Note: the PDK is modified. The flow below ran on ASAP7 with modified .lib files, in which the cells' delays, pin capacitances and power were randomly rescaled. The results are therefore not those of the original ASAP7. The other PDK files (.lef, .gds, wire RC) are unchanged.

--- config.mk ---
export PLATFORM = asap7
export DESIGN_NAME = fibonacci_generator
export DESIGN_NICKNAME = d
export VERILOG_FILES = /design/src/rtl/fibonacci_generator_pkg.sv /design/src/rtl/fibonacci_generator.sv
export SDC_FILE = /design/constraint.sdc
export NUM_CORES = 1
export LEC_CHECK = 0
export ABC_AREA = 1
export BUFFER_PORTS_ARGS = -buffer_cell BUFx2_ASAP7_75t_R
export CORE_UTILIZATION = 60
export CORNER = TC
export CTS_CLUSTER_DIAMETER = 50
export DETAILED_ROUTE_END_ITERATION = 12
export PLACE_DENSITY = 0.83
export SYNTH_ARGS = -nofsm -noshare
export SYNTH_HDL_FRONTEND = slang
export SYNTH_SLANG_ARGS = --single-unit
export TC_NLDM_LIB_FILES = /design/modified/asap7sc7p5t_AO_RVT_TT_nldm_211120.lib /design/modified/asap7sc7p5t_INVBUF_RVT_TT_nldm_220122.lib /design/modified/asap7sc7p5t_OA_RVT_TT_nldm_211120.lib /design/modified/asap7sc7p5t_SIMPLE_RVT_TT_nldm_211120.lib /design/modified/asap7sc7p5t_SEQ_RVT_TT_nldm_220123.lib
--- constraint.sdc ---
# times in ps, capacitances in fF
create_clock -name clk -period 590 [get_ports clk]
set_input_delay 29.5 -clock clk [delete_from_list [all_inputs] [get_ports clk]]
set_output_delay 29.5 -clock clk [all_outputs]
set_load 5 [all_outputs]
--- src/rtl/fibonacci_generator_pkg.sv ---
// Shared constants for the Fibonacci sequence source: default width and the
// reset/initial terms.
package fibonacci_generator_pkg;

    localparam int unsigned DefaultWidth = 8;
    localparam int unsigned InitCur      = 0;
    localparam int unsigned InitNxt      = 1;

endpackage

--- src/rtl/fibonacci_generator.sv ---
// Free-running Fibonacci term source. It freezes at the last representable
// term and raises a sticky overflow flag.
module fibonacci_generator
    import fibonacci_generator_pkg::*;
#(
    parameter int unsigned WIDTH = DefaultWidth
) (
    input  logic             clk,
    input  logic             rst,
    input  logic             enble,
    output logic [WIDTH-1:0] fib_out,
    output logic             overflow
);

    localparam logic [WIDTH:0] MaxTerm = {1'b0, {WIDTH{1'b1}}};

    // The initializers match the reset values, so the block behaves the same
    // when it is never reset.
    logic [WIDTH-1:0] r_cur = WIDTH'(InitCur);
    logic [WIDTH:0]   r_nxt = (WIDTH + 1)'(InitNxt);
    logic             r_ovf = 1'b0;

    logic           w_fits;
    logic [WIDTH:0] w_sum;

    // The sum cannot wrap. It is only used when both operands are at most
    // 2^WIDTH-1.
    assign w_fits = (r_nxt <= MaxTerm);
    assign w_sum  = {1'b0, r_cur} + r_nxt;

    always_ff @(posedge clk) begin
        if (rst) begin
            r_cur <= WIDTH'(InitCur);
            r_nxt <= (WIDTH + 1)'(InitNxt);
            r_ovf <= 1'b0;
        end else if (enble && !r_ovf) begin
            if (w_fits) begin
                r_cur <= r_nxt[WIDTH-1:0];
                r_nxt <= w_sum;
            end else begin
                r_ovf <= 1'b1;
            end
        end
    end

    assign fib_out  = r_cur;
    assign overflow = r_ovf;

endmodule

--- asap7_excerpts/config.mk ---
# Some lines of asap7/config.mk
# A value set with ?= is a default, which the design's own settings replace.
export DONT_USE_CELLS          = *x1p*_ASAP7* *xp*_ASAP7*
export DONT_USE_CELLS          += SDF* ICG*
export IO_PLACER_H             ?= M4
export IO_PLACER_V             ?= M5
export MIN_ROUTING_LAYER       ?= M2
export MIN_CLK_ROUTING_LAYER   ?= M4
export MAX_ROUTING_LAYER       ?= M7
--- asap7_excerpts/tech.lef ---
# Some lines of asap7/lef/asap7_tech_1x_201209.lef
LAYER M2
  TYPE ROUTING ;
  DIRECTION HORIZONTAL ;
  WIDTH 0.018 ;
  PITCH 0.045 0.036 ;
END M2
LAYER M3
  TYPE ROUTING ;
  DIRECTION VERTICAL ;
  PITCH 0.036 ;
  WIDTH 0.018 ;
END M3
LAYER M4
  TYPE ROUTING ;
  DIRECTION HORIZONTAL ;
  PITCH 0.048 ;
  WIDTH 0.024 ;
END M4
LAYER M5
  TYPE ROUTING ;
  DIRECTION VERTICAL ;
  PITCH 0.048 ;
  WIDTH 0.024 ;
END M5
LAYER M6
  TYPE ROUTING ;
  DIRECTION HORIZONTAL ;
  PITCH 0.064 ;
  WIDTH 0.032 ;
END M6
LAYER M7
  TYPE ROUTING ;
  DIRECTION VERTICAL ;
  PITCH 0.064 ;
  WIDTH 0.032 ;
  TYPE ROUTING ;
  DIRECTION VERTICAL ;
END M7
# Some lines of asap7/lef/asap7sc7p5t_28_R_1x_220121a.lef
SITE asap7sc7p5t
  CLASS CORE ;
  SIZE 0.054 BY 0.270 ;
END asap7sc7p5t
--- asap7_excerpts/setRC.tcl ---
# Some lines of asap7/setRC.tcl
# kohm/um and fF/um, for estimates until the routed wires are extracted.
set_layer_rc -layer M2 -resistance 4.62311E-02 -capacitance 1.84542E-01
set_layer_rc -layer M3 -resistance 3.63251E-02 -capacitance 1.53955E-01
set_layer_rc -layer M4 -resistance 2.03083E-02 -capacitance 1.89434E-01
set_layer_rc -layer M5 -resistance 1.93005E-02 -capacitance 1.71593E-01
set_layer_rc -layer M6 -resistance 1.18619E-02 -capacitance 1.76146E-01
set_layer_rc -layer M7 -resistance 1.25311E-02 -capacitance 1.47030E-01
set_wire_rc -signal -resistance 3.23151E-02 -capacitance 1.73323E-01
set_wire_rc -clock -resistance 5.13971E-02 -capacitance 1.44549E-01
--- asap7_excerpts/modified/cells.lib ---
/* Modified .lib (not the original ASAP7 values) */
/* Excerpt of the modified library that the flow read. It holds, for a selection of cell families,
   the type with the most total area after synthesis (run 1). Some cells of the worst setup path
   after layout (run 1) are included. Some of that path's arcs have their delay table, with only the
   index points near the path's slews and loads. Of an arc's conditions, only those that set its
   delay on the path are kept. The other tables are samples, cut to their first index points. All
   files have the units and conditions of the first. Everything else is left out. */
/* /design/modified/asap7sc7p5t_AO_RVT_TT_nldm_211120.lib (modified) */
library (asap7sc7p5t_AO_RVT_TT_nldm_211120) {
  delay_model : table_lookup;
  capacitive_load_unit (1,ff);
  leakage_power_unit : "1pW";
  time_unit : "1ps";
  voltage_unit : "1V";
  nom_voltage : 0.7;
  lu_table_template (delay_template_7x7_x1) {
    variable_1 : input_net_transition;
    variable_2 : total_output_net_capacitance;
  }
  cell (AOI21x1_ASAP7_75t_R) {
    area : 0.11664;
    leakage_power () {
      value : 209.482;
    }
    pin (Y) {
      direction : output;
      function : "(!A1 * !B) + (!A2 * !B)";
      timing () {
        related_pin : "A1";
        timing_sense : negative_unate;
        timing_type : combinational;
        cell_rise (delay_template_7x7_x1) {
          index_1 ("5, 10");
          index_2 ("0.36, 0.72, 1.44");
          values ( \
            "11.5136, 13.6668, 17.8041", \
            "13.271, 15.4038, 19.5658" \
          );
        }
      }
    }
    pin (A1) {
      direction : input;
      capacitance : 0.901141;
    }
    pin (A2) {
      direction : input;
      capacitance : 0.780264;
    }
    pin (B) {
      direction : input;
      capacitance : 0.91884;
    }
  }
}
/* /design/modified/asap7sc7p5t_INVBUF_RVT_TT_nldm_220122.lib (modified) */
library (asap7sc7p5t_INVBUF_RVT_TT_nldm_211120) {
  lu_table_template (delay_template_7x7_x1) {
    variable_1 : input_net_transition;
    variable_2 : total_output_net_capacitance;
  }
  cell (BUFx6f_ASAP7_75t_R) {
    area : 0.1458;
    leakage_power () {
      value : 343.788;
    }
    pin (Y) {
      direction : output;
      function : "A";
      timing () {
        related_pin : "A";
        timing_sense : positive_unate;
        timing_type : combinational;
        cell_rise (delay_template_7x7_x1) {
          index_1 ("5, 10");
          index_2 ("2.88, 5.76, 11.52");
          values ( \
            "17.0391, 19.8481, 24.781", \
            "19.0471, 21.8502, 26.7902" \
          );
        }
      }
    }
    pin (A) {
      direction : input;
      capacitance : 0.974325;
    }
  }
  cell (INVx1_ASAP7_75t_R) {
    area : 0.04374;
    leakage_power () {
      value : 56.2747;
    }
    pin (Y) {
      direction : output;
      function : "!A";
      timing () {
        related_pin : "A";
        timing_sense : negative_unate;
        timing_type : combinational;
        cell_fall (delay_template_7x7_x1) {
          index_1 ("40, 80");
          index_2 ("0.72, 1.44, 2.88");
          values ( \
            "13.6671, 18.3573, 25.3207", \
            "17.8782, 24.4294, 34.1925" \
          );
        }
      }
    }
    pin (A) {
      direction : input;
      capacitance : 0.483544;
    }
  }
  cell (INVx3_ASAP7_75t_R) {
    area : 0.0729;
    pin (Y) {
      direction : output;
      function : "!A";
      timing () {
        related_pin : "A";
        timing_sense : negative_unate;
        timing_type : combinational;
        cell_rise (delay_template_7x7_x1) {
          index_1 ("5, 10, 20, 40");
          index_2 ("1.44, 2.88, 5.76");
          values ( \
            "5.84462, 7.90389, 11.8321", \
            "7.56134, 9.77755, 13.7292", \
            "10.0388, 12.9916, 17.6036", \
            "13.3602, 17.595, 23.9005" \
          );
        }
      }
    }
    pin (A) {
      direction : input;
      capacitance : 1.37815;
    }
  }
}
/* /design/modified/asap7sc7p5t_OA_RVT_TT_nldm_211120.lib (modified) */
library (asap7sc7p5t_OA_RVT_TT_nldm_211120) {
  lu_table_template (delay_template_7x7_x1) {
    variable_1 : input_net_transition;
    variable_2 : total_output_net_capacitance;
  }
  power_lut_template (power_template_7x7_x1) {
    variable_1 : input_transition_time;
    variable_2 : total_output_net_capacitance;
  }
  cell (OA21x2_ASAP7_75t_R) {
    area : 0.10206;
    leakage_power () {
      value : 186.713;
    }
    pin (Y) {
      direction : output;
      function : "(A1 * B) + (A2 * B)";
      internal_power () {
        related_pin : "B";
        when : "(!A1 * A2)";
        rise_power (power_template_7x7_x1) {
          index_1 ("5, 10, 20");
          index_2 ("1.44, 2.88");
          values ( \
            "0.151036, 0.158335", \
            "0.147816, 0.154895", \
            "0.144177, 0.147455" \
          );
        }
      }
    }
    pin (A1) {
      direction : input;
      capacitance : 0.477028;
    }
    pin (A2) {
      direction : input;
      capacitance : 0.503006;
    }
    pin (B) {
      direction : input;
      capacitance : 0.492482;
    }
  }
  cell (OAI21x1_ASAP7_75t_R) {
    area : 0.11664;
    pin (Y) {
      direction : output;
      function : "(!A1 * !A2) + (!B)";
      timing () {
        related_pin : "A2";
        timing_sense : negative_unate;
        timing_type : combinational;
        cell_rise (delay_template_7x7_x1) {
          index_1 ("10, 20, 40");
          index_2 ("0.72, 1.44");
          values ( \
            "10.9894, 13.6628", \
            "13.3088, 16.1762", \
            "16.7046, 20.1272" \
          );
        }
      }
    }
    pin (A1) {
      direction : input;
      capacitance : 0.956664;
    }
    pin (A2) {
      direction : input;
      capacitance : 0.819147;
    }
    pin (B) {
      direction : input;
      capacitance : 1.07559;
    }
  }
}
/* /design/modified/asap7sc7p5t_SIMPLE_RVT_TT_nldm_211120.lib (modified) */
library (asap7sc7p5t_SIMPLE_RVT_TT_nldm_211120) {
  lu_table_template (delay_template_7x7_x1) {
    variable_1 : input_net_transition;
    variable_2 : total_output_net_capacitance;
  }
  power_lut_template (power_template_7x7_x1) {
    variable_1 : input_transition_time;
    variable_2 : total_output_net_capacitance;
  }
  cell (AND2x2_ASAP7_75t_R) {
    area : 0.08748;
    leakage_power () {
      value : 223.181;
    }
    pin (Y) {
      direction : output;
      function : "(A * B)";
      timing () {
        related_pin : "A";
        timing_sense : positive_unate;
        timing_type : combinational;
        cell_rise (delay_template_7x7_x1) {
          index_1 ("5, 10");
          index_2 ("1.44, 2.88");
          values ( \
            "22.5648, 26.7258", \
            "23.9714, 28.1198" \
          );
        }
      }
    }
    pin (A) {
      direction : input;
      capacitance : 0.405994;
    }
    pin (B) {
      direction : input;
      capacitance : 0.44211;
    }
  }
  cell (FAx1_ASAP7_75t_R) {
    area : 0.20412;
    leakage_power () {
      value : 269.48;
    }
    pin (CON) {
      direction : output;
      function : "(!A * !B) + (!A * !CI) + (!B * !CI)";
      timing () {
        related_pin : "CI";
        timing_sense : negative_unate;
        timing_type : combinational;
        when : "(!A * B)";
        cell_rise (delay_template_7x7_x1) {
          index_1 ("10, 20, 40");
          index_2 ("0.72, 1.44, 2.88, 5.76");
          values ( \
            "23.4846, 30.2768, 43.6505, 70.3681", \
            "27.0157, 33.9099, 47.2653, 73.9358", \
            "34.4948, 41.6332, 54.9949, 81.4969" \
          );
        }
      }
    }
    pin (SN) {
      direction : output;
      function : "(A * B * !CI) + (A * !B * CI) + (!A * B * CI) + (!A * !B * !CI)";
    }
    pin (A) {
      direction : input;
      capacitance : 1.75388;
    }
    pin (B) {
      direction : input;
      capacitance : 1.91684;
    }
    pin (CI) {
      direction : input;
      capacitance : 1.43468;
    }
  }
  cell (NAND2x1_ASAP7_75t_R) {
    area : 0.08748;
    leakage_power () {
      value : 76.6378;
    }
    pin (Y) {
      direction : output;
      function : "(!A) + (!B)";
      timing () {
        related_pin : "A";
        timing_sense : negative_unate;
        timing_type : combinational;
        cell_rise (delay_template_7x7_x1) {
          index_1 ("5, 10, 20");
          index_2 ("0.72, 1.44");
          values ( \
            "12.5563, 16.143", \
            "14.6319, 18.3363", \
            "19.0583, 22.6929" \
          );
        }
      }
    }
    pin (A) {
      direction : input;
      capacitance : 0.92087;
    }
    pin (B) {
      direction : input;
      capacitance : 0.921008;
    }
  }
  cell (NOR2x1_ASAP7_75t_R) {
    area : 0.08748;
    leakage_power () {
      value : 73.8565;
    }
    pin (Y) {
      direction : output;
      function : "(!A * !B)";
      timing () {
        related_pin : "A";
        timing_sense : negative_unate;
        timing_type : combinational;
        cell_fall (delay_template_7x7_x1) {
          index_1 ("40, 80");
          index_2 ("1.44, 2.88");
          values ( \
            "22.6496, 28.907", \
            "30.2908, 38.9324" \
          );
        }
      }
      internal_power () {
        related_pin : "B";
        rise_power (power_template_7x7_x1) {
          index_1 ("5, 10, 20");
          index_2 ("0.72, 1.44");
          values ( \
            "0.171061, 0.174413", \
            "0.165637, 0.170796", \
            "0.161914, 0.164662" \
          );
        }
      }
    }
    pin (A) {
      direction : input;
      capacitance : 1.01137;
    }
    pin (B) {
      direction : input;
      capacitance : 1.02735;
    }
  }
  cell (OR3x1_ASAP7_75t_R) {
    area : 0.08748;
    leakage_power () {
      value : 107.677;
    }
    pin (Y) {
      direction : output;
      function : "(A) + (B) + (C)";
      timing () {
        related_pin : "A";
        timing_sense : positive_unate;
        timing_type : combinational;
        cell_rise (delay_template_7x7_x1) {
          index_1 ("5, 10");
          index_2 ("0.72, 1.44");
          values ( \
            "21.2875, 26.184", \
            "23.9686, 28.8558" \
          );
        }
      }
    }
    pin (A) {
      direction : input;
      capacitance : 0.496868;
    }
    pin (B) {
      direction : input;
      capacitance : 0.464572;
    }
    pin (C) {
      direction : input;
      capacitance : 0.464812;
    }
  }
  cell (XOR2x1_ASAP7_75t_R) {
    area : 0.17496;
    leakage_power () {
      value : 192.619;
    }
    pin (Y) {
      direction : output;
      function : "(A * !B) + (!A * B)";
      timing () {
        related_pin : "A";
        timing_sense : positive_unate;
        timing_type : combinational;
        when : "!B";
        cell_rise (delay_template_7x7_x1) {
          index_1 ("5, 10, 20");
          index_2 ("0.72, 1.44");
          values ( \
            "25.7843, 30.5135", \
            "28.3491, 32.9856", \
            "33.1711, 37.7613" \
          );
        }
      }
    }
    pin (A) {
      direction : input;
      capacitance : 1.29115;
    }
    pin (B) {
      direction : input;
      capacitance : 1.29419;
    }
  }
}
/* /design/modified/asap7sc7p5t_SEQ_RVT_TT_nldm_220123.lib (modified) */
library (asap7sc7p5t_SEQ_RVT_TT_nldm_220123) {
  lu_table_template (delay_template_7x7) {
    variable_1 : input_net_transition;
    variable_2 : total_output_net_capacitance;
  }
  power_lut_template (passive_power_template_7x1) {
    variable_1 : input_transition_time;
  }
  cell (DFFHQNx1_ASAP7_75t_R) {
    area : 0.2916;
    leakage_power () {
      value : 192.979;
    }
    pin (QN) {
      direction : output;
      function : "IQN";
      timing () {
        related_pin : "CLK";
        timing_sense : non_unate;
        timing_type : rising_edge;
        cell_rise (delay_template_7x7) {
          index_1 ("20, 40");
          index_2 ("1.44, 2.88, 5.76");
          values ( \
            "64.1268, 73.0959, 88.1327", \
            "70.2322, 79.2077, 94.2396" \
          );
        }
      }
    }
    pin (CLK) {
      direction : input;
      capacitance : 0.394031;
      internal_power () {
        when : "(!D * !QN)";
        fall_power (passive_power_template_7x1) {
          index_1 ("5, 10, 20");
          values ( \
            "0.292657, 0.290907, 0.287898" \
          );
        }
      }
    }
    pin (D) {
      direction : input;
      capacitance : 0.463822;
    }
    ff (IQN,IQNN) {
      clocked_on : "CLK";
      next_state : "!D";
    }
  }
}
# results with the modified .lib
# --- Yosys cells after proc, flatten, opt, wreduce, memory -nomap -nowiden ---
# Cells that the tools add are included.
word_totals:
  reg_bits: 18
  latchBits: 0
  ram_bits: 0
  romBits: 0
  inputBits: 3
  out_inout_bits: 9
  elab_cells: 10
  n_memories: 0
classes:
  addsub: 1
  n_mul: 0
  div: 0
  order_cmp: 1
  n_eq_ne: 0
  shifts: 0
  muxes: 0
  bitwise: 1
  reduce_logical: 4
ops:
  columns: ["operator", "n"]
  rows:
  - ["$add 8x9->9", 1]
  - ["$le 9x8->1 const B", 1]
  - ["$reduce_and 2->1", 2]
  - ["$logic_and 1x1->1", 1]
  - ["$logic_not 1->1", 1]
  - ["$not 1->1", 1]

# --- Depth between registers and ports, before layout ---
# Gate-level depths: netlist (run 1).
depth:
  ltp_word: 3
  mapped_depth: 13
  depth_no_buf: 13

# --- Least setup slack after synthesis (run 1) ---
# No wires, ideal clock.
synth_path:
  kind: "register to register"
  startpoint: "register r_cur[1] (netlist: fib_out[1])"
  endpoint: "register r_nxt[7]"
  setup_ps: 15.3
  arrival_ps: 291.3
  t_required_ps: 574.7
  setup_slack_ps: 283.4
  stages_incl_launch_ff: 14
  path_buffers: 0
  synth_period_minus_slack_ps: 306.6
  path_cell_list: "DFFHQNx1 > INVx1 > FAx1 > INVx1 > FAx1 > INVx1 > OAI21x1 > OAI21x1 > INVx2 > OAI21x1 > INVx2 > NOR2x1 > OAI21x1 > INVx3"
synth_between:
  elab_chain_len: 1
synth_lines:
  columns: ["element", "line", "source"]
  rows:
  - ["start: declaration", "fibonacci_generator.sv:19", "logic [WIDTH-1:0] r_cur = WIDTH'(InitCur);"]
  - ["start signal: assignment", "fibonacci_generator.sv:33", "r_cur <= WIDTH'(InitCur);"]
  - ["start signal: assignment", "fibonacci_generator.sv:38", "r_cur <= r_nxt[WIDTH-1:0];"]
  - ["$add 8x9->9", "fibonacci_generator.sv:29", "assign w_sum = {1'b0, r_cur} + r_nxt;"]
  - ["end signal: assignment", "fibonacci_generator.sv:34", "r_nxt <= (WIDTH + 1)'(InitNxt);"]
  - ["end signal: assignment", "fibonacci_generator.sv:39", "r_nxt <= w_sum;"]
  - ["end: declaration", "fibonacci_generator.sv:20", "logic [WIDTH:0] r_nxt = (WIDTH + 1)'(InitNxt);"]
# No other way between the ends.
# A chain may end at the register's enable or synchronous reset.

# --- Final worst setup path (run 1) ---
layout_path:
  startpoint: "register r_nxt[0]"
  endpoint: "register r_nxt[7]"
layout_between:
  elab_chain_len: 2
  elab_cells_between_ends: 3
  cone_classes: "1 x add/sub; 1 x order compare; 1 x reduce/logical"
layout_lines:
  columns: ["element", "line", "source"]
  rows:
  - ["$le 9x8->1", "fibonacci_generator.sv:28", "assign w_fits = (r_nxt <= MaxTerm);"]
  - ["$reduce_and 2->1 (no source line)", null, null]
# Parallel ways exist; a longest one is shown, timed or not.

# --- Cells and area after synthesis (run 1), for the excerpt's cell types ---
synth_cell_usage:
  columns: ["lib_cell", "n", "total_area_um2"]
  rows:
  - ["DFFHQNx1", 18, 5.249]
  - ["OA21x2", 22, 2.245]
  - ["OAI21x1", 15, 1.750]
  - ["NOR2x1", 17, 1.487]
  - ["INVx1", 20, 0.875]
  - ["NAND2x1", 7, 0.612]
  - ["BUFx6f", 3, 0.437]
  - ["FAx1", 2, 0.408]
  - ["XOR2x1", 2, 0.350]
  - ["INVx3", 4, 0.292]
  - ["AND2x2", 3, 0.262]
  - ["AOI21x1", 2, 0.233]
  - ["OR3x1", 1, 0.087]
  - ["types not in the excerpt (12)", 34, 3.514]
  - ["total", 150, 17.802]

# --- Worst setup path after layout (run 1), arc by arc ---
# Loads are pin plus wire capacitance. Wire resistance can move a delay away from a plain table lookup.
layout_path_start:
  kind: "register to register"
  launch_clk_at_ps: 50.7
layout_path_arcs:
  columns: ["lib_cell", "pins", "edge_in_out", "input_wire_delay_ps", "in_slew_ps", "load_cap_fF", "cell_delay_ps"]
  rows:
  - ["DFFHQNx1", "CLK->QN", "rise->rise", 0.0, 34.2, 2.65, 76.0]
  - ["NOR2x1", "A->Y", "rise->fall", 0.1, 40.1, 1.58, 23.2]
  - ["FAx1", "CI->CON", "fall->rise", 0.2, 23.5, 2.54, 45.4]
  - ["INVx1", "A->Y", "rise->fall", 0.2, 74.0, 1.48, 23.7]
  - ["FAx1", "CI->CON", "fall->rise", 0.1, 27.0, 0.52, 27.7]
  - ["INVx1", "A->Y", "rise->fall", 0.0, 40.3, 1.68, 19.5]
  - ["OAI21x1", "B->Y", "fall->rise", 0.1, 21.9, 1.40, 11.8]
  - ["OAI21x1", "A2->Y", "rise->fall", 0.1, 23.1, 2.31, 15.7]
  - ["INVx2", "A->Y", "fall->rise", 0.1, 20.5, 0.89, 10.0]
  - ["OAI21x1", "A2->Y", "rise->fall", 0.1, 10.2, 1.95, 12.0]
  - ["OAI21x1", "A2->Y", "fall->rise", 0.1, 17.4, 1.26, 14.8]
  - ["OAI21x1", "A1->Y", "rise->fall", 0.1, 22.7, 1.43, 12.5]
  - ["INVx3", "A->Y", "fall->rise", 0.1, 14.1, 0.55, 7.0]
layout_capture:
  arrival_ps: 351.3
  t_required_ps: 628.7
  setup_slack_ps: 277.4

# results with the modified .lib
==> flow_summary.toml, run 1 <==
[drt]
post_drt_wl_per_cell_um = 1.35
top_layer = "M5"
routed_wl_um = 263
wl_m2_um = 102
drc = 0
vias = 1109
firstDrtPassIters = 2
viasPerCell = 5.69
wl_m4_um = 16
drtIter0Drc = 20
route.antenna.remaining_nets = 0
m3_length_um = 139

[yosys]
yosysSeqAreaShare_pct = 29.5
async_flop_share_pct = 0
synth_top_area_share_pct = 29.5
synthTopCellsByArea = "DFFHQNx1, OA21x2, OAI21x1"
synth_most_common_cell = "OA21x2"
ys_top_cells_by_count = "OA21x2, INVx1, DFFHQNx1"
synth_top_cell_by_area = "DFFHQNx1"
synth_area_um2 = 17.8
ys.flop_type = "DFFHQNx1"
synth_area_per_cell_um2 = 0.119
synth_cells = 150
ys_seq_elements = 18
yosys_warnings = 1
syn_nets = 155
yosysUniqueCellTypes = 25

[floorplan]
die_h_um = 7.45
die_w_um = 7.45
start_util_pct = 64.3
die-area_um2 = 55.5
io_pins = 12
coreArea_um2 = 27.7
rows = 19

[global_routing]
grt_pass1_vias = 1150
grt_pass1_wl_um = 468
grt_overflow = 0
track_usage_pct = 6.28
grt_max_degree = 22

[setup_path]
critPathMaxStageDelay_ps = 76
crit_slowest_cell = "DFFHQNx1"
critPathArrivalTime_ps = 351
cp_common_cell = "OAI21x1"
criticalPathCategory = "reg -> reg"
cp_cell_sequence = "NOR2x1 -> FAx1 -> INVx1 -> FAx1 -> INVx1 -> OAI21x1 -> OAI21x1 -> INVx2 -> OAI21x1 -> OAI21x1 -> OAI21x1 -> INVx3"
path_max_fanout = 3
critPathLaunchType = "flip-flop"
endpoint_kind = "flip-flop"
crit_required_ps = 629

[clock_network]
clock_sinks = 18
htreeDepth = 1
cts_buffers = 3
worstSkewPairLatency_ps = 51
tritoncts = "done"
holdBufCountCts = 1
cts_buffer_depth = 2
post-cts-setup-buffers = 0
root_buffer = "BUFx2"
postCtsResizedCells = 0
clk_pin_slew_worst_paths_ps = 34

[sta]
report.final.slew_viol_count = 0
period_share_pct = 53.0
hold_viol = 0
rsz0062_at_grt = "false"
max_slew_margin_pct = 68.1
setup_viol_count_final = 0
finalSetupTns_ps = 0
min_period_ps = 313
tightest_slew_ps = 102
finalClockSkew_ps = 4.26
fmax_mhz = 3200

[finish]
diodes = 0
fin_nets = 163
drive_gt1_share_pct = 42.7
postLayoutCellArea_um2 = 19.2
syn_to_final_growth_pct = 8.03

[worst_hold_path]
hold_path.class = "in -> reg"

[power_and_ir_drop]
ir_worst_vdd_v = 0.00170
power.density_mw_per_mm2 = 3550
leakage_nw = 15.9

[placed_design]
numPortBuffers = 11
gp_congestion = 0.520
dp_hpwl_um = 210
placed_area_um2 = 18.8

[job]
maxCapViolations = 0

[run_status]
outcome = "finished clean"
per-layer routing:
layer	vias up	GRT usage (%)
M4	8	1.88
M1	470	-
M2	596	13.5
M6	0	0
M7	-	0
M5	0	1.63
M3	35	13.4
path summary, 6_finish.rpt:
| kind | from | endpoint | slack [ps] | cells after the start |
|---|---|---|---|---|
| setup / recovery | r_nxt[0]$_SDFFE_PP1P_ | r_nxt[7]$_SDFFE_PP0P_ | 277 | 12 |
| hold / removal | rst | r_nxt[8]$_SDFFE_PP0P_ | 6 | 3 |
| setup reg to reg | r_nxt[0]$_SDFFE_PP1P_ | r_nxt[7]$_SDFFE_PP0P_ | 277 | 12 |
| hold reg to reg | r_nxt[8]$_SDFFE_PP0P_ | r_nxt[8]$_SDFFE_PP0P_ | 70 | 1 |
power breakdown:
part,internal [mW],switching (mW)
combinational,0.0105,0.0175
clock,0.00532,0.00999
sequential,0.0205,0.00440
worst max-delay path, delay by kind of cell (launching register included):
kind | cells | cell delay [ps]
flip-flops | 1 | 76
adder cells (fa/ha/maj) | 2 | 73
AO/OA/AOI/OAI | 5 | 67
buffers and inverters | 4 | 60
AND/OR/NAND/NOR | 1 | 23
registers in the layout, indices dropped and copies added (netlist names):
signal	count
overflow	1
r_nxt	9
fib_out	8
layout by cell type, fill, tap and decap left out, drive strengths merged:
master / n
INV: 34
NOR2: 24
OA21: 22
DFFHQN: 18
BUF: 16
OAI21: 15
NAND2: 7
AND2: 3
OA211: 3
OAI22: 3
AO21: 2
AOI21: 2
XOR2: 2
FA: 2
AND3: 1
NOR3: 1
MAJ: 1
OR3: 1
metrics by stage:
stage               utilization, %  hold slack [ps]  std cells  power, mW  worst slack [ps]
floorplan                        -             24.7        150     0.0516               283
global placement              67.9             48.7        190     0.0531               288
detailed placement            67.9             49.0        190     0.0538               284
CTS                           69.4             5.51        195     0.0688               279
global route                  69.4             5.15        195     0.0710               265
finish                        69.4             6.42        195     0.0682               277
layout make-up:
cell class,instances,area (µm²)
Clock buffer,4,0.335
Timing Repair Buffer,12,0.875
Multi-Input combinational cell,89,9.81
Tap cell,38,1.11
Inverter,34,1.85
Sequential cell,18,5.25
Fill cell,150,8.47
kinds of logic (layout without fill, tap and decap cells):
logic type | count (synthesis) | count (layout) | share of synthesized area, %
AO/OA/AOI/OAI | 47 | 47 | 29.2
buffers and inverters | 43 | 50 | 15.4
AND/OR/NAND/NOR | 37 | 37 | 21.0
flip-flops | 18 | 18 | 29.5
adder cells (fa/ha/maj) | 3 | 3 | 3.03
XOR/XNOR | 2 | 2 | 1.97
(Power assumes the default switching activity.)
==> run 2: changes to the inputs <==
Settings changed: CORE_UTILIZATION 60 to 59, PLACE_DENSITY 0.83 to 0.82.
Clock period 590 ps to 294 ps, I/O delays scaled along.
# results with the modified .lib
==> flow_summary.toml, run 2 (synthesis results as in run 1) <==
[finish]
diodes = 0
fin_nets = 170
multi_input_area_um2 = 9.81
layout_commonest_cell = "OA21x2"
regMostFlops = "r_nxt"
register_area_um2 = 5.25
fill_cells = 167
drive_gt1_share_pct = 46.0
syn_to_final_growth_pct = 11.2
largest_reg_flops = 9
final_cell_mix = "OA21x2, INVx1, DFFHQNx1"

[clock_network]
tritoncts = "done"
cts_buffers = 3
htreeDepth = 1
worstSkewPairLatency_ps = 50
clock_sinks = 18
cts_buffer_depth = 2
clk_pin_slew_worst_paths_ps = 32
root_buffer = "BUFx2"

[setup_path]
reg2reg_slack_ps = 6
endpoint_kind = "flip-flop"
rr_startpoint = "r_nxt[0]$_SDFFE_PP1P_"
r2r_end = "r_nxt[7]$_SDFFE_PP0P_"
critPathArrivalTime_ps = 327
critPathMaxStageDelay_ps = 68
ff2ff_path_depth = 13
critPathLaunchType = "flip-flop"
path_max_fanout = 2
crit_required_ps = 333
criticalPathCategory = "reg -> reg"
cp_cell_sequence = "NOR2x1 -> FAx1 -> INVx1 -> FAx1 -> INVx1 -> OAI21x1 -> OAI21x1 -> INVx2 -> OAI21x1 -> INVx2 -> NOR2x1 -> OAI21x1 -> INVx3"
cp_common_cell = "OAI21x1"
crit_slowest_cell = "DFFHQNx1"

[floorplan]
coreArea_um2 = 29.5
die_w_um = 7.49
rows = 20
start_util_pct = 60.4
die-area_um2 = 56.1
die_h_um = 7.49
io_pins = 12

[global_routing]
grt_max_degree = 17
grt_pass1_vias = 1109
grt_pass1_wl_um = 452
track_usage_pct = 6.14
grt_overflow = 0

[worst_hold_path]
hold_end = "r_nxt[8]$_SDFFE_PP0P_"
min_path_cells = 5
hold_path.class = "in -> reg"
hp-start = "enble"

[placed_design]
numPortBuffers = 11
dp_hpwl_um = 206
gp_congestion = 0.490

[sta]
setup_viol_count_final = 0
period_share_pct = 97.9
max_slew_margin_pct = 69.2
hold_viol = 0
tightest_slew_ps = 98.4
min_period_ps = 288
report.final.slew_viol_count = 0
finalClockSkew_ps = 3.01
finalSetupTns_ps = 0
rsz0062_at_grt = "true"
fmax_mhz = 3470

[drt]
viasPerCell = 5.66
route.antenna.remaining_nets = 0
vias = 1148
post_drt_wl_per_cell_um = 1.32
routed_wl_um = 267
firstDrtPassIters = 2
drtIter0Drc = 12
drc = 0

[run_status]
outcome = "finished clean"

[power_and_ir_drop]
ir_worst_vdd_v = 0.00353
power.density_mw_per_mm2 = 6780
finalPower_mw = 0.134
leakage_nw = 16.6

[job]
maxCapViolations = 0
## run 2: changes by cell type in the layout (fill, tap and decap cells not counted), sizes merged
cell,before,now
BUF,16,22
## run 2: stage by stage
stage	util [%]	area, µm²	std cells	worst slack [ps]	hold WS, ps
5_1_grt	67.2	19.8	203	-7.02	2.87
3_5_place_dp	65.6	19.3	197	7.33	35.7
3_3_place_gp	65.6	19.3	197	14.1	34.4
2_1_floorplan	-	17.8	150	0.578	9.94
4_1_cts	66.9	19.7	202	3.71	2.61
6_report	67.2	19.8	203	6.16	2.40
## run 2: worst max-delay path by stage
| stage | endpoint | slack, ps | startpoint | cells after the start |
|---|---|---|---|---|
| after floorplan | r_nxt[3]$_SDFFE_PP0P_ | 0.6 | r_nxt[0]$_SDFFE_PP1P_ | 9 |
| after global placement | r_nxt[6]$_SDFFE_PP0P_ | 14 | r_nxt[0]$_SDFFE_PP1P_ | 11 |
| after detailed placement | r_nxt[6]$_SDFFE_PP0P_ | 7 | r_nxt[0]$_SDFFE_PP1P_ | 11 |
| after CTS | r_nxt[6]$_SDFFE_PP0P_ | 4 | r_nxt[0]$_SDFFE_PP1P_ | 11 |
| after global routing | r_nxt[7]$_SDFFE_PP0P_ | -7 | r_nxt[0]$_SDFFE_PP1P_ | 13 |
| final | r_nxt[7]$_SDFFE_PP0P_ | 6 | r_nxt[0]$_SDFFE_PP1P_ | 13 |
## run 2: worst max-delay path, delay by kind of cell, from the launching register on
kind | cells | cell delay [ps]
flops | 1 | 68
fa+ha+maj | 2 | 48
buf+inv | 5 | 67
simple gates | 2 | 31
compound gates | 4 | 61
## run 2: power by group
group,internal [mW],switching [mW],leakage (nW)
sequential,0.0412,0.00867,3.40
combinational,0.0226,0.0357,13.0
clock,0.00679,0.0193,0.172
total,0.0706,0.0637,16.6
## run 2: metal layers
layer / up-vias / wire (µm) / track usage [%]
M7: - / 0 / 0
M6: 0 / 0 / 0
M5: 0 / 7 / 2.30
M4: 10 / 16 / 1.96
M3: 34 / 137 / 12.8
M2: 619 / 106 / 12.8
M1: 485 / - / -
## run 2: what timing repair did
action / in CTS / in global routing
setup buffers: 0 / 1
resized for setup: 0 / 1
hold buffers: 2 / 0
endpoints found under the hold margin: 1 / 0
endpoints found under the setup margin: 0 / 3
## run 2: area by class of cell
type | instances | share of cell area, %
Multi-Input combinational cell | 89 | 49.6
Clock buffer | 3 | 1.10
Timing Repair Buffer | 19 | 7.44
Tap cell | 40 | 5.89
Sequential cell | 18 | 26.5
Inverter | 34 | 9.50
==> run 3: changes to the inputs <==
Settings changed: PLACE_DENSITY 0.82 to default, PLACE_DENSITY_LB_ADDON from default to 0.15.
# results with the modified .lib
==> flow_summary.toml, run 3 (synthesis results as in run 1) <==
[run_status]
outcome = "finished clean"

[global_routing]
grt_overflow = 0
grt_pass1_wl_um = 478
grt_max_degree = 17
grt_pass1_vias = 1163
track_usage_pct = 6.40

[power_and_ir_drop]
power_frac_clock_pct = 19.1
power.density_mw_per_mm2 = 6710
leakage_nw = 16.9
combPwrFrac_pct = 43.7
intPower_mw = 0.0709
ir_worst_vdd_v = 0.00329
p_sw_mw = 0.0630
sw_frac_of_total_pct = 47.1
pwr-share-seq_pct = 37.2

[worst_hold_path]
min_path_cells = 5
hold_end = "r_nxt[8]$_SDFFE_PP0P_"
hold_path.class = "in -> reg"
hp-start = "enble"

[drt]
vias = 1130
drc = 0
m3_length_um = 136
post_drt_wl_per_cell_um = 1.30
routed_wl_um = 265
wl_m4_um = 18
firstDrtPassIters = 2
route.antenna.remaining_nets = 0
top_layer = "M5"
drtIter0Drc = 21
wl_m2_um = 102
viasPerCell = 5.54

[placed_design]
numPortBuffers = 11
dp_hpwl_um = 216
place_ws_ps = 3.11
dp.cells = 197
gp_congestion = 0.485

[setup_path]
reg2reg_slack_ps = 10
rr_startpoint = "fib_out[0]$_SDFFE_PP0P_"
cp_common_cell = "OAI21x1"
critPathBufInv = 5
crit_slowest_cell = "DFFHQNx1"
cp_cell_sequence = "NOR2x1 -> FAx1 -> INVx1 -> FAx1 -> INVx1 -> OAI21x1 -> OAI21x1 -> INVx2 -> OAI21x1 -> INVx2 -> NOR2x1 -> OAI21x1 -> INVx3"
ff2ff_path_depth = 13
critPathLaunchType = "flip-flop"
crit_required_ps = 333
criticalPathCategory = "reg -> reg"
r2r_end = "r_nxt[7]$_SDFFE_PP0P_"
critPathArrivalTime_ps = 323
path_max_fanout = 2
endpoint_kind = "flip-flop"
crit_family = "flip-flops"
critPathMaxStageDelay_ps = 68

[finish]
register_area_um2 = 5.25
fin_nets = 171
fill_cells = 165
multi_input_area_um2 = 9.81
final_cell_mix = "OA21x2, INVx1, DFFHQNx1"
syn_to_final_growth_pct = 12.0
largest_reg_flops = 9
layout_commonest_cell = "OA21x2"
drive_gt1_share_pct = 46.3
regMostFlops = "r_nxt"
fin_cells = 204
diodes = 0
final_util_pct = 67.7

[clock_network]
worstSkewPairLatency_ps = 49
cts_buffer_depth = 2
root_buffer = "BUFx2"
clock_sinks = 18
cts_buffers = 3
htreeDepth = 1
tritoncts = "done"
clk_pin_slew_worst_paths_ps = 31

[floorplan]
coreArea_um2 = 29.5
die-area_um2 = 56.1
die_h_um = 7.49
die_w_um = 7.49
rows = 20
start_util_pct = 60.4
io_pins = 12

[sta]
finalClockSkew_ps = 3.02
holdWs_ps = 4.75
timing.final.ws_setup_ps = 10.1
hold_viol = 0
setup_viol_count_final = 0
report.final.slew_viol_count = 0
min_period_ps = 284
max_slew_margin_pct = 70.2
finalSetupTns_ps = 0
fmax_mhz = 3520
rsz0062_at_grt = "true"
tightest_slew_ps = 95.4
period_share_pct = 96.5

[job]
maxCapViolations = 0
-- run 3: layout make-up --
class	count	area share [%]
timing repair buffer	20	8.11
tap	40	5.85
sequential	18	26.3
multi-input combinational	89	49.2
inverter	34	9.43
clock buffer	3	1.10
-- run 3: timing repair --
| action | in CTS | in global routing |
|---|---|---|
| hold endpoints to repair | 1 | 0 |
| setup buffers | 0 | 2 |
| resized for setup | 0 | 1 |
| setup endpoints to repair | 0 | 3 |
| hold buffers | 2 | 0 |
-- run 3: worst register-to-register path, delay by kind of cell, from the launching register on --
family | cells | stage delay, ps
compound gates | 4 | 62
buf+inv | 5 | 66
fa+ha+maj | 2 | 48
simple gates | 2 | 30
flops | 1 | 68
-- run 3: stage by stage --
step	total power, mW	area, µm²
2_1_floorplan	0.104	17.8
3_3_place_gp	0.108	19.3
3_5_place_dp	0.109	19.3
4_1_cts	0.134	19.7
5_1_grt	0.141	19.9
6_report	0.134	19.9
-- run 3: metal layers --
layer | vias up | GRT usage [%]
M1 | 485 | -
M2 | 591 | 13.8
M3 | 44 | 13.3
M4 | 10 | 1.81
M5 | 0 | 2.22
M6 | 0 | 0
M7 | - | 0
-- run 3: power by group through the flow --
stage	combinational (mW)	sequential (mW)	clock, mW
2_1_floorplan	0.0544	0.0492	0
3_3_place_gp	0.0569	0.0512	0
6_report	0.0585	0.0498	0.0255
5_1_grt	0.0619	0.0504	0.0284
4_1_cts	0.0584	0.0498	0.0262
3_5_place_dp	0.0579	0.0514	0
-- run 3: worst max path at each step --
stage / start / end / slack [ps] / cells after the start
finish: fib_out[0]$_SDFFE_PP0P_ / r_nxt[7]$_SDFFE_PP0P_ / 10 / 13
global placement: r_nxt[0]$_SDFFE_PP1P_ / r_nxt[6]$_SDFFE_PP0P_ / 14 / 11
floorplan: r_nxt[0]$_SDFFE_PP1P_ / r_nxt[3]$_SDFFE_PP0P_ / 0.6 / 9
CTS: r_nxt[0]$_SDFFE_PP1P_ / r_nxt[6]$_SDFFE_PP0P_ / 2 / 11
detailed placement: r_nxt[0]$_SDFFE_PP1P_ / r_nxt[6]$_SDFFE_PP0P_ / 3 / 11
global route: fib_out[0]$_SDFFE_PP0P_ / r_nxt[7]$_SDFFE_PP0P_ / -7 / 13
